[config.mk]
export PLATFORM = ihp-sg13g2
export DESIGN_NAME = clk_period_meter_flat
export DESIGN_NICKNAME = d
export VERILOG_FILES = /design/src/rtl/clk_period_meter_if.sv /design/src/rtl/clk_period_meter.sv /design/src/flat_wrapper.sv
export SDC_FILE = /design/constraint.sdc
export NUM_CORES = 1
export LEC_CHECK = 0
export ABC_CLOCK_PERIOD_IN_PS = 1810
export BUFFER_PORTS_ARGS = -buffer_cell sg13g2_buf_2
export CELL_PAD_IN_SITES_DETAIL_PLACEMENT = 1
export CELL_PAD_IN_SITES_GLOBAL_PLACEMENT = 1
export CORE_MARGIN = 20
export CORE_UTILIZATION = 44
export CTS_BUF_LIST = sg13g2_buf_8
export CTS_CLUSTER_DIAMETER = 200
export DETAILED_ROUTE_END_ITERATION = 10
export PLACE_DENSITY = 0.78
export SLEW_MARGIN = 0
export SYNTH_ARGS = -nofsm -noshare
export SYNTH_HDL_FRONTEND = slang
export SYNTH_SLANG_ARGS = --single-unit
[constraint.sdc]
create_clock -name in_clk -period 1.81 [get_ports in_clk]
set_input_delay 0.2715 -clock in_clk [delete_from_list [all_inputs] [get_ports in_clk]]
set_output_delay 0.2715 -clock in_clk [all_outputs]
set_load 0.05 [all_outputs]
[src/rtl/clk_period_meter_if.sv]
// rtl/clk_period_meter_if.sv - signal bundle between a measured source and clk_period_meter
interface clk_period_meter_if #(
    parameter int WIDTH = 32
);
    logic             enable;
    logic             sig_in;
    logic [WIDTH-1:0] period;
    logic [WIDTH-1:0] high_time;
    logic             valid;
    logic             timeout;

    modport master (
        output enable,
        output sig_in,
        input  period,
        input  high_time,
        input  valid,
        input  timeout
    );

    modport slave (
        input  enable,
        input  sig_in,
        output period,
        output high_time,
        output valid,
        output timeout
    );
endinterface

[src/rtl/clk_period_meter.sv]
// rtl/clk_period_meter.sv - period / high-time meter for a slow asynchronous square wave
module clk_period_meter #(
    parameter int WIDTH       = 32,
    parameter int SYNC_STAGES = 2,
    parameter int TIMEOUT     = 1000000
) (
    input  logic                  in_clk,
    input  logic                  reset,
    clk_period_meter_if.slave     bus
);
    typedef enum logic [1:0] {IDLE, ARM, MEASURE} state_t;

    localparam logic [WIDTH-1:0] TO_LIMIT = WIDTH'(TIMEOUT);

    state_t                 state;
    logic [SYNC_STAGES-1:0] sync;
    logic                   sig_s;
    logic                   sig_d;
    logic                   rise;
    logic                   fall;
    logic [WIDTH-1:0]       cnt;
    logic [WIDTH-1:0]       hcnt;
    logic [WIDTH-1:0]       hshadow;
    logic [WIDTH-1:0]       cnt_inc;
    logic [WIDTH-1:0]       hcnt_inc;

    assign sig_s    = sync[SYNC_STAGES-1];
    assign cnt_inc  = cnt + WIDTH'(1);
    assign hcnt_inc = hcnt + WIDTH'(1);

    // Edge flags are registered so a rise captured at edge k is acted on at k+SYNC_STAGES+1.
    always_ff @(posedge in_clk) begin
        if (reset) begin
            sync  <= '0;
            sig_d <= 1'b0;
            rise  <= 1'b0;
            fall  <= 1'b0;
        end else begin
            sync  <= {sync[SYNC_STAGES-2:0], bus.sig_in};
            sig_d <= sig_s;
            rise  <= sig_s & ~sig_d;
            fall  <= ~sig_s & sig_d;
        end
    end

    always_ff @(posedge in_clk) begin
        if (reset) begin
            state         <= IDLE;
            cnt           <= '0;
            hcnt          <= '0;
            hshadow       <= '0;
            bus.period    <= '0;
            bus.high_time <= '0;
            bus.valid     <= 1'b0;
            bus.timeout   <= 1'b0;
        end else begin
            bus.valid <= 1'b0;
            if (!bus.enable) begin
                state       <= IDLE;
                cnt         <= '0;
                hcnt        <= '0;
                hshadow     <= '0;
                bus.timeout <= 1'b0;
            end else begin
                case (state)
                    IDLE: begin
                        cnt   <= '0;
                        hcnt  <= '0;
                        state <= ARM;
                    end
                    ARM: begin
                        // cnt only feeds the timeout here; no result is produced until MEASURE.
                        if (rise) begin
                            cnt   <= '0;
                            hcnt  <= '0;
                            state <= MEASURE;
                        end else if (cnt_inc == TO_LIMIT) begin
                            bus.timeout <= 1'b1;
                            cnt         <= '0;
                        end else begin
                            cnt <= cnt_inc;
                        end
                    end
                    MEASURE: begin
                        if (rise) begin
                            bus.period    <= cnt_inc;
                            bus.high_time <= hshadow;
                            bus.valid     <= 1'b1;
                            bus.timeout   <= 1'b0;
                            cnt           <= '0;
                            hcnt          <= '0;
                        end else begin
                            if (fall) begin
                                hshadow <= hcnt_inc;
                            end
                            if (cnt_inc == TO_LIMIT) begin
                                bus.timeout <= 1'b1;
                                cnt         <= '0;
                                hcnt        <= '0;
                                state       <= ARM;
                            end else begin
                                cnt  <= cnt_inc;
                                hcnt <= hcnt_inc;
                            end
                        end
                    end
                    default: state <= IDLE;
                endcase
            end
        end
    end
endmodule
[src/flat_wrapper.sv]
// flat-port wrapper written by rule: the top's interface ports become plain ports
module clk_period_meter_flat 
#(
    parameter int WIDTH       = 32,
    parameter int SYNC_STAGES = 2,
    parameter int TIMEOUT     = 1000000
)
  (in_clk, reset, bus_enable, bus_sig_in, bus_period, bus_high_time, bus_valid, bus_timeout);
  clk_period_meter_if #(.WIDTH(WIDTH)) bus_i ();
  input  logic in_clk;
  input  logic reset;
  input wire logic [$bits(bus_i.enable)-1:0] bus_enable;
  input wire logic [$bits(bus_i.sig_in)-1:0] bus_sig_in;
  output wire logic [$bits(bus_i.period)-1:0] bus_period;
  output wire logic [$bits(bus_i.high_time)-1:0] bus_high_time;
  output wire logic [$bits(bus_i.valid)-1:0] bus_valid;
  output wire logic [$bits(bus_i.timeout)-1:0] bus_timeout;
  assign bus_i.enable = bus_enable;
  assign bus_i.sig_in = bus_sig_in;
  assign bus_period = bus_i.period;
  assign bus_high_time = bus_i.high_time;
  assign bus_valid = bus_i.valid;
  assign bus_timeout = bus_i.timeout;
  clk_period_meter #(.WIDTH(WIDTH), .SYNC_STAGES(SYNC_STAGES), .TIMEOUT(TIMEOUT)) u_core (.in_clk(in_clk), .reset(reset), .bus(bus_i));
endmodule
Word-level counts from Yosys, hierarchy flattened. Index checks and enable logic that the tools add are counted.

Flip-flop bits (word level): 169. Logic and storage cells: 56. Input port bits: 4. Output and inout bits: 66.

Bitwise gates (word level): 7. Muxes and demuxes: 16. Add/sub/neg operators: 2. Reductions and logical operators: 12. Equal/unequal tests: 7.

Operators by type and width (number): $mux 32 (5); $pmux 32 s3 (1); $add 32x1->32 const B (2); $pmux 32 s2 (1); $eq 32x20->1 const B (1); $reduce_and 3->1 (3); $mux 2 (3); $pmux 2 s3 (1); $not 1->1 (5); $mux 1 (4); $ne 2x1->1 const B (2); $ne 2x2->1 const B (2); $reduce_and 2->1 (2); $reduce_bool 2->1 (2); $reduce_or 2->1 (2); $reduce_bool 3->1 (1); $reduce_or 3->1 (1); $and 1x1->1 (2); $eq 2x1->1 const B (1); $eq 2x2->1 const B (1); $logic_not 2->1 (1); $pmux 1 s2 (1).

Longest topological paths before layout. Gate-level depths: netlist of run 1.

Depth in word-level cells: 5. Depth in mapped cells: 13. Depth with buffers taken out: 7.

Worst setup path before layout of run 1. OpenSTA, ideal clock, no wires.

Path kind: reg2reg. Start point: register u_core.cnt[13]. End point: register u_core.bus.timeout (netlist name). Stages on the path, launching flop included: 13. Slack: 119 ps. Clock period less this slack: 1691 ps. Data arrival time: 1552 ps. Data required time: 1671 ps. Buffers on the path: 5. Library setup time: 139 ps. Cells stage by stage: dfrbpq_1 > buf_8 > and4_1 > buf_2 > nand4_1 > nor4_2 > buf_4 > mux2_1 > nand4_1 > buf_4 > buf_8 > or2_1 > a221oi_1.

Cells in the longest elaborated chain, start to end: 5. Elaborated cells on any way between the ends: 6. Those cells by class: 1 x add/sub; 1 x eq/ne; 4 x mux.

RTL lines: start: declaration (RTL line clk_period_meter.sv:21) `logic [WIDTH-1:0] cnt;`; start signal: assignment (RTL line clk_period_meter.sv:81) `cnt <= cnt_inc;`; start signal: assignment (RTL line clk_period_meter.sv:102) `cnt <= cnt_inc;`; $add 32x1->32 (*) (RTL line clk_period_meter.sv:28) `assign cnt_inc = cnt + WIDTH'(1);`; $eq 32x20->1 (*) (RTL line clk_period_meter.sv:77, clk_period_meter.sv:96); $mux 1 (*); $mux 1 (on tied branches); $pmux 1 s2 (*).

Mark *: on every way between the ends. The rest lies on a longest branch, timed or not. The select of a mux whose other input is x is not followed. A chain may end at the register's enable or synchronous reset.

Worst setup path after layout of run 1.
Start point: register u_core.cnt[9]. End point: register u_core.hcnt[12].

Cells in the longest elaborated chain, start to end: 5.

RTL lines: $add 32x1->32 (RTL line clk_period_meter.sv:28); $eq 32x20->1 (RTL line clk_period_meter.sv:96) `if (cnt_inc == TO_LIMIT) begin`; $mux 32 (RTL line clk_period_meter.sv:96); $mux 32 (RTL line clk_period_meter.sv:85) `if (rise) begin`; $pmux 32 s3 (RTL line clk_period_meter.sv:65) `case (state)`; end signal: assignment (RTL line clk_period_meter.sv:103) `hcnt <= hcnt_inc;`; end: declaration (RTL line clk_period_meter.sv:22) `logic [WIDTH-1:0] hcnt;`.

Every way passes these cells.

==> results of run 1 <==
[cell families (layout without fill, tap and decap cells)]
family,Yosys count,in the layout
AND/OR/NAND/NOR,580,580
flip-flops,169,169
AO/OA/AOI/OAI,145,145
buffers and inverters,141,299
XOR/XNOR,51,51
multiplexers,3,3
other,1,169
[repair_timing]
| action | 4_1_cts | 5_1_grt |
|---|---|---|
| endpoints found under the setup margin | 4 | 43 |
| gates resized for setup | 0 | 12 |
| pin swaps | 2 | 11 |
| setup buffers | 1 | 12 |
[final timing paths]
check | startpoint | slack, ns | end
worst max-delay path | u_core.cnt[9]$_SDFFE_PP0P_ | 0.05 | u_core.hcnt[12]$_SDFFE_PP0P_
worst min-delay path | bus_sig_in | 0.11 | u_core.sync[0]$_SDFF_PP0_
worst max register to register | u_core.cnt[9]$_SDFFE_PP0P_ | 0.05 | u_core.hcnt[12]$_SDFFE_PP0P_
worst min register to register | u_core.sync[1]$_SDFF_PP0_ | 0.25 | u_core.fall$_SDFF_PP0_
[power by group]
group | total (mW) | switching [mW] | internal [mW]
clock | 3.17 | 1.17 | 2.00
combinational | 0.147 | 0.115 | 0.0320
sequential | 5.07 | 0.00238 | 5.06
[cell usage after synthesis]
library cell and instances:
nand2_1 148, inv_1 16, nor2_1 142, buf_2 14, o21ai_1 41, and3_2 1
and2_1 22, or4_1 5, xnor2_1 24, nor3_1 70, dfrbpq_1 169, a22oi_1 13
buf_8 8, or2_1 5, buf_1 98, mux2_1 3, and4_1 7, or3_1 1
nand3b_1 6, a221oi_1 1, buf_4 5, nand2b_1 8, nor4_2 4, and3_1 11
nand3_1 75, nand4_1 48, a21oi_1 79, tiehi 1, nor4_1 13, xor2_1 27
a21o_1 11, nor2b_1 14
[area by class of cell]
type	count	area, sq um	area share [%]
repair buffers	225	1860	9.36
multi-input cells	779	7230	36.3
clock inverters	9	49.0	0.246
inverters	16	87.1	0.438
clock buffers	49	1160	5.81
flip-flops and latches	169	8290	41.6
tie cells	169	1230	6.16
[sequential cells by signal, summed over array words and instances (netlist names)]
register and cells:
u_core.bus.high_time 32, u_core.bus.period 32, u_core.bus.timeout 1, u_core.bus.valid 1
u_core.cnt 32, u_core.fall 1, u_core.hcnt 32, u_core.hshadow 32
u_core.rise 1, u_core.sig_d 1, u_core.state 2, u_core.sync 2
[per-layer routing]
metal   share of wire [%]  track usage, %
Metal2                 52            20.5
Metal5              0.075               0
Metal4                1.0               0
Metal3                 47            14.8
==> flow_metrics.tcl, run 1 <==
set metrics [dict create \
    syn_area_per_cell_sq_um 15.3 \
    stdcell_count 1416 \
    drt-metal2-wl_mm 18.6 \
    numCtsBuffers 49 \
    grt_pass1_vias 8777 \
    cts_htree_levels 5 \
    die_w_um 235 \
    setup_tns_ns 0 \
    fanout_violations 1 \
    fin_hold_ws_ns 0.113 \
    overflow 0 \
    synth_xor_area_share_pct 4.44 \
    cts_tree "done" \
    dp_hpwl_mm 27.0 \
    portBuffers 69 \
    grt_pass1_wl_mm 56.9 \
    fin_crit_sh_pct 97.1 \
    slowest_delay_ns 0.23 \
    pin_count 70 \
    placedCellCount 1345 \
    skew_ns 0.00871 \
    slowest_stage "dfrbpq_1" \
    synth_compound_area_share_pct 8.30 \
    r2r_cells 10 \
    violations "fanout limit" \
    vias 8075 \
    min_path_type "primary input to register" \
    dieArea_sq_um 55100 \
    final_nets 1413 \
    syn_area_sq_um 16700 \
    yosys_register_bits 169 \
    wire_per_inst_um 25.5 \
    cp_common_cell "nand4_1" \
    n_antenna_cell 0 \
    max_freq_mhz 569 \
    cp.depth 10 \
    synth.top_cell.area_share_pct 49.6 \
    fin_area_sq_um 19900 \
    hold_buffers 0 \
    crit_path_end_kind "register" \
    hold_depth 2 \
    yosysWarningCount 1 \
    drt-initial-drc-count 284 \
    cp_max_fo 6 \
    core_sq_um 36700 \
    setup_viol 0 \
    tightest_slew_ns 0.442 \
    critPathTopFamily "simple AND/OR/NAND/NOR gates" \
    path_clk_slew_ns 0.03 \
    setup_slack_ns 0.0529 \
    drive_gt1_share_pct 10.7 \
    area_growth_pct 19.3 \
    arrival_ns 1.94 \
    yosysSeqAreaShare_pct 49.6 \
    fin_util_pct 54.2 \
    nWellTaps 0 \
    num_rows 50 \
    clock_latency_ns 0.31 \
    synthMuxAreaShare_pct 0.326 \
    design_power_total_mw 8.38 \
    die_h_um 235 \
    gp_congestion 0.493 \
    initial_utilization_pct 45.4 \
    worstPathBufferInverterCount 3 \
    antenna_found_initial 0 \
    track_usage_pct 8.68 \
    viasPerCell 5.70 \
    nFillCells 2566 \
    fin_crit_ns 1.76 \
    grt_max_degree 17 \
    place_area_sq_um 18600 \
    slew_viol_final 0 \
    drc_errors 0 \
    synth_cell_types 32 \
    synth_comb_area_leader "simple AND/OR/NAND/NOR gates" \
    root_buffer "buf_8" \
    hold_viol 0 \
    post-place-ws_ns 0.0124 \
    wl_metal3_mm 17.1 \
    final_common_cell "tiehi" \
    status "complete, but fails checks" \
    synthSimpleGateAreaFrac_pct 30.2 \
    yosysTopAreaCell "dfrbpq_1" \
    crit_chain "and2_1 > nand4_1 > nor4_2 > mux2_1 > nand4_1 > buf_8 > buf_4 > buf_1 > nand4_1 > nand3_1" \
    path_class "register to register" \
    ir_worst_vdd_uv 10600 \
    wl_metal4_um 375 \
    synth_cells 1090 \
    layout_common_cells "tiehi (169), dfrbpq_1 (164), nand2_1 (148)" \
    cts_buffer_depth 3 \
    cp-start-kind "register" \
    leakagePower_nw 996 \
    clkSinkCount 169 \
    relSlewSlack_pct 82.4 \
    drtPass1Iterations 4 \
    synth.area.top_cells "dfrbpq_1 (50%), nand2_1 (6.4%), nor2_1 (6.2%)" \
    powerDensity_nw_per_um2 421 \
    cap_violations 0 \
    ant_nets 0 \
    worstPathRequired_ns 1.99 \
    routed_wl_mm 36.1 \
]
No activity file was read; power rests on OpenSTA's default activity.
==> run 2: changes to the inputs <==
SETUP_SLACK_MARGIN = 0.3   (was not set)
SLEW_MARGIN = not set   (was 0)
==> run 2 against run 1 <==
The flow finishes with violations (fanout limit, setup timing). Clock skew barely moved. Die area did not move. Wire length rose by 7.3%.
==> flow_metrics.tcl, run 2 (synthesis gave the netlist of run 1 again) <==
set metrics [dict create \
    nWellTaps 0 \
    wire_per_inst_um 25.7 \
    n_antenna_cell 0 \
    ant_nets 0 \
    num_rows 50 \
    crit_chain "and3_1 > nand4_1 > nor4_2 > mux2_1 > nand4_1 > buf_4 > buf_16 > buf_16 > nand4_1 > nand3_1" \
    gp_congestion 0.497 \
    viasPerCell 5.76 \
    cp_common_cell "nand4_1" \
    clkSinkCount 169 \
    path_clk_slew_ns 0.03 \
    pin_count 70 \
    drive_gt1_share_pct 16.0 \
    ir_worst_vdd_uv 8890 \
    die_h_um 235 \
    drtPass1Iterations 5 \
    antenna_found_initial 0 \
    status "complete, but fails checks" \
    layout_common_cells "buf_1 (193), tiehi (169), nand2_1 (142)" \
    grt_pass1_vias 8924 \
    drt-initial-drc-count 443 \
    fin_area_sq_um 21100 \
    hold_buffers 0 \
    drt-metal2-wl_mm 19.9 \
    slowest_stage "nor4_2" \
    cap_violations 0 \
    slew_viol_final 0 \
    vias 8674 \
    dieArea_sq_um 55100 \
    final_common_cell "buf_1" \
    grt_pass1_wl_mm 57.0 \
    final_nets 1502 \
    max_freq_mhz 545 \
    setup_slack_ns -0.0260 \
    root_buffer "buf_8" \
    path_class "register to register" \
    rsz0062_at_grt "true" \
    portBuffers 69 \
    critPathTopFamily "simple AND/OR/NAND/NOR gates" \
    numCtsBuffers 49 \
    area_growth_pct 26.2 \
    worstPathBufferInverterCount 3 \
    cp-start-kind "register" \
    cts_buffer_depth 3 \
    track_usage_pct 8.67 \
    die_w_um 235 \
    post-place-ws_ns -0.00354 \
    fin_crit_sh_pct 101 \
    overflow 0 \
    clock_latency_ns 0.31 \
    fanout_violations 1 \
    leakagePower_nw 928 \
    powerDensity_nw_per_um2 398 \
    dp_hpwl_mm 26.8 \
    design_power_total_mw 8.38 \
    arrival_ns 2.01 \
    drc_errors 0 \
    initial_utilization_pct 45.4 \
    wl_metal4_mm 1.11 \
    hold_viol 0 \
    min_path_type "primary input to register" \
    cts_tree "done" \
    violations "fanout limit, setup timing" \
    routed_wl_mm 38.7 \
    crit_path_end_kind "register" \
    slowest_delay_ns 0.26 \
    cp_max_fo 8 \
    fin_crit_ns 1.84 \
    cts_htree_levels 5 \
    skew_ns 0.00853 \
    tightest_slew_ns 0.300 \
    worstPathRequired_ns 1.99 \
    core_sq_um 36700 \
    wl_metal3_mm 17.6 \
    grt_max_degree 17 \
    nFillCells 2532 \
    place_area_sq_um 18600 \
    setup_viol 2 \
    setup_tns_ns -0.0268 \
    relSlewSlack_pct 88.0 \
]
run 2: changes by cell type in the layout (fill, tap and decap cells not counted), moves of 5 or more:
cell | previous run | this run
nand2_1 | 148 | 142
nand2_2 | 0 | 6
nor3_1 | 70 | 62
and3_1 | 11 | 6
nor3_2 | 0 | 8
buf_8 | 51 | 60
and3_2 | 1 | 6
buf_2 | 81 | 97
dfrbpq_2 | 5 | 31
dfrbpq_1 | 164 | 138
buf_1 | 135 | 193
run 2: routing by layer:
| layer | part of all wire (%) | up-vias | track usage, % |
|---|---|---|---|
| Metal3 | 46 | 191 | 15.0 |
| Metal4 | 2.9 | 4 | 0.143 |
| Metal1 | - | 4467 | - |
| Metal2 | 52 | 4012 | 20.0 |
| Metal5 | 0.044 | - | 0 |
run 2: where the power goes:
group	switching, mW	internal, mW	total, mW
registers	0.00283	5.07	5.07
logic	0.115	0.0322	0.147
clock network	1.16	2.00	3.16
run 2: cell type report:
| type | count | area [sq um] | share of cell area (%) |
|---|---|---|---|
| Timing Repair Buffer | 314 | 2850 | 13.5 |
| Tie cell | 169 | 1230 | 5.82 |
| Sequential cell | 169 | 8340 | 39.6 |
| Clock buffer | 49 | 1160 | 5.49 |
| Clock inverter | 9 | 49.0 | 0.233 |
| Multi-Input combinational cell | 779 | 7350 | 34.9 |
| Inverter | 16 | 87.1 | 0.414 |
run 2: worst reg2reg max path, stage delays in order, from the launching register on:
cell	delay [ns]
dfrbpq_2	0.21
and3_1	0.15
nand4_1	0.25
nor4_2	0.26
mux2_1	0.24
nand4_1	0.06
buf_4	0.13
buf_16	0.10
buf_16	0.08
nand4_1	0.16
nand3_1	0.08
run 2: worst paths after layout:
check	slack, ns	depth (start not counted)	end	start
max	-0.03	10	u_core.hcnt[15]$_SDFFE_PP0P_	u_core.cnt[3]$_SDFFE_PP0P_
min	0.12	2	u_core.sync[0]$_SDFF_PP0_	bus_sig_in
min reg2reg	0.25	1	u_core.fall$_SDFF_PP0_	u_core.sync[1]$_SDFF_PP0_
max reg2reg	-0.03	10	u_core.hcnt[15]$_SDFFE_PP0P_	u_core.cnt[3]$_SDFFE_PP0P_
run 2: timing repair:
action	CTS	global route
endpoints found under the setup margin	72	88
gates resized for setup	45	67
setup buffers	25	72
pin swaps	41	58
run 2: per-stage QoR:
step	utilization (%)	std cells	hold slack, ns
2_1_floorplan	-	1258	0.231
3_3_place_gp	50.6	1349	0.237
3_5_place_dp	50.6	1350	0.244
4_1_cts	55.1	1433	0.0988
5_1_grt	57.3	1505	0.0906
6_report	57.3	1505	0.121
==> run 3: changes to the inputs <==
--- a/config.mk
+++ b/config.mk
@@ -14,7 +14,8 @@
 export CTS_BUF_LIST = sg13g2_buf_8
 export CTS_CLUSTER_DIAMETER = 200
+export CTS_CLUSTER_SIZE = 4
 export DETAILED_ROUTE_END_ITERATION = 10
 export PLACE_DENSITY = 0.78
-export SETUP_SLACK_MARGIN = 0.3
+export SETUP_SLACK_MARGIN = 0.4
 export SYNTH_ARGS = -nofsm -noshare
 export SYNTH_HDL_FRONTEND = slang
==> constraint.sdc (replaced) <==
create_clock -name in_clk -period 1.81 [get_ports in_clk]
set_input_delay 0.2715 -clock in_clk [delete_from_list [all_inputs] [get_ports in_clk]]
set_output_delay 0.2715 -clock in_clk [all_outputs]
set_load 0.02 [all_outputs]
==> run 3 against run 2 <==
The flow still finishes with violations (fanout limit, setup timing). Clock skew decreased by 0.00056 ns. Worst hold slack lost 0.0040 ns. Wire length up 8.2%. Register-to-register slack about the same. Die area unchanged. Sequential power hardly changed.
==> flow_metrics.tcl, run 3 (synthesis gave the netlist of run 1 again) <==
set metrics [dict create \
    core_sq_um 36700 \
    drtPass1Iterations 4 \
    dieArea_sq_um 55100 \
    powerDensity_nw_per_um2 384 \
    drc_errors 0 \
    final_nets 1528 \
    tightest_slew_ns 0.274 \
    cts_buffer_depth 3 \
    ir_worst_vdd_uv 6660 \
    path_class "register to register" \
    rrSetupSlack_ns -0.01 \
    fin_crit_ns 1.82 \
    arrival_ns 1.99 \
    numCtsBuffers 49 \
    grt_max_degree 17 \
    cp-start-kind "register" \
    drive_gt1_share_pct 19.7 \
    cp_max_fo 6 \
    final_common_cell "buf_1" \
    violations "fanout limit, setup timing" \
    nFillCells 2512 \
    grt_pass1_wl_mm 57.8 \
    fin_area_sq_um 21800 \
    ant_nets 0 \
    crit_chain "and3_2 > nand4_1 > nor4_2 > buf_2 > a21o_1 > nand4_1 > buf_4 > buf_8 > buf_8 > nand3_1 > nand3_1" \
    drt-initial-drc-count 424 \
    design_power_total_mw 8.39 \
    initial_utilization_pct 45.4 \
    hold_depth 2 \
    slowest_stage "nor4_2" \
    relSlewSlack_pct 89.1 \
    max_freq_mhz 548 \
    overflow 0 \
    leakagePower_nw 883 \
    worstPathRequired_ns 1.97 \
    wire_per_inst_um 27.4 \
    path_clk_slew_ns 0.03 \
    setup_viol 2 \
    cts_tree "done" \
    min_path_type "primary input to register" \
    grt_pass1_vias 8960 \
    num_rows 50 \
    rsz0062_at_grt "true" \
    die_h_um 235 \
    pin_count 70 \
    clock_latency_ns 0.31 \
    slew_viol_final 0 \
    dp_hpwl_mm 26.6 \
    track_usage_pct 8.82 \
    root_buffer "buf_8" \
    n_antenna_cell 0 \
    routed_wl_mm 41.9 \
    fin_crit_sh_pct 101 \
    portBuffers 69 \
    crit_path_end_kind "register" \
    skew_ns 0.00797 \
    clkSinkCount 169 \
    nWellTaps 0 \
    slowest_delay_ns 0.26 \
    area_growth_pct 30.9 \
    viasPerCell 5.87 \
    cts_htree_levels 5 \
    cap_violations 0 \
    setup_slack_ns -0.0147 \
    fanout_violations 1 \
    place_area_sq_um 18600 \
    vias 8982 \
    hold_viol 0 \
    r2r_cells 11 \
    antenna_found_initial 0 \
    die_w_um 235 \
    gp_congestion 0.487 \
    status "complete, but fails checks" \
    layout_common_cells "buf_1 (201), tiehi (169), nand2_1 (137)" \
]
-- run 3: cell count changes in the layout (fill, tap and decap cells not counted), moves of 8 or more --
cell,previous run,this run
nor3_2,8,24
nor2_2,4,17
buf_8,60,76
nor2_1,138,125
nor3_1,62,46
buf_1,193,201
-- run 3: power by group --
part,switching (mW),internal [mW],total [mW]
sequential,0.00289,5.07,5.07
clock,1.17,2.00,3.17
combinational,0.121,0.0333,0.155
total,1.30,7.10,8.39
-- run 3: layout make-up --
class                           instances  area, sq um  share of cell area (%)
Sequential cell                       169         8340                    38.2
Clock inverter                          9         49.0                   0.224
Inverter                               16         87.1                   0.399
Multi-Input combinational cell        779         7580                    34.7
Clock buffer                           49         1160                    5.29
Timing Repair Buffer                  340         3400                    15.6
Tie cell                              169         1230                    5.62
-- run 3: timing repair --
item | 4_1_cts | 5_1_grt
setup buffers | 51 | 74
pin swaps | 69 | 63
resized for setup | 73 | 117
hold buffers | 0 | 0
endpoints found under the setup margin | 87 | 124
-- run 3: path summary, 6_finish.rpt --
check / startpoint / to
hold reg to reg: u_core.sync[1]$_SDFF_PP0_ / u_core.fall$_SDFF_PP0_
hold / removal: bus_sig_in / u_core.sync[0]$_SDFF_PP0_
setup reg to reg: u_core.cnt[2]$_SDFFE_PP0P_ / u_core.hcnt[20]$_SDFFE_PP0P_
setup / recovery: u_core.cnt[2]$_SDFFE_PP0P_ / u_core.hcnt[20]$_SDFFE_PP0P_
-- run 3: worst max-delay path, delay by kind of cell (launching register included) --
family	cells	cell delay (ns)
AO/OA/AOI/OAI	1	0.09
buffers and inverters	4	0.49
flip-flops	1	0.20
AND/OR/NAND/NOR	6	0.90
-- run 3: through the flow --
stage               hold slack, ns  worst slack [ns]  utilization, %  std cells  TNS (ns)
floorplan                    0.231             0.188               -       1258         0
global placement             0.247            0.0774            50.7       1348         0
detailed placement           0.247           -0.0189            50.7       1348   -0.0951
CTS                         0.0911             0.153            56.0       1457         0
global route                0.0796            -0.112            59.4       1531     -2.25
finish                       0.117           -0.0147            59.4       1531   -0.0228
-- run 3: layer usage --
| metal | track usage, % | share of wire (%) | wire length, um | up-vias |
|---|---|---|---|---|
| Metal5 | 0 | 0.036 | 15 | - |
| Metal4 | 0 | 3.9 | 1620 | 2 |
| Metal3 | 14.7 | 43 | 18200 | 252 |
| Metal2 | 21.2 | 53 | 22000 | 4200 |
| Metal1 | - | - | - | 4528 |
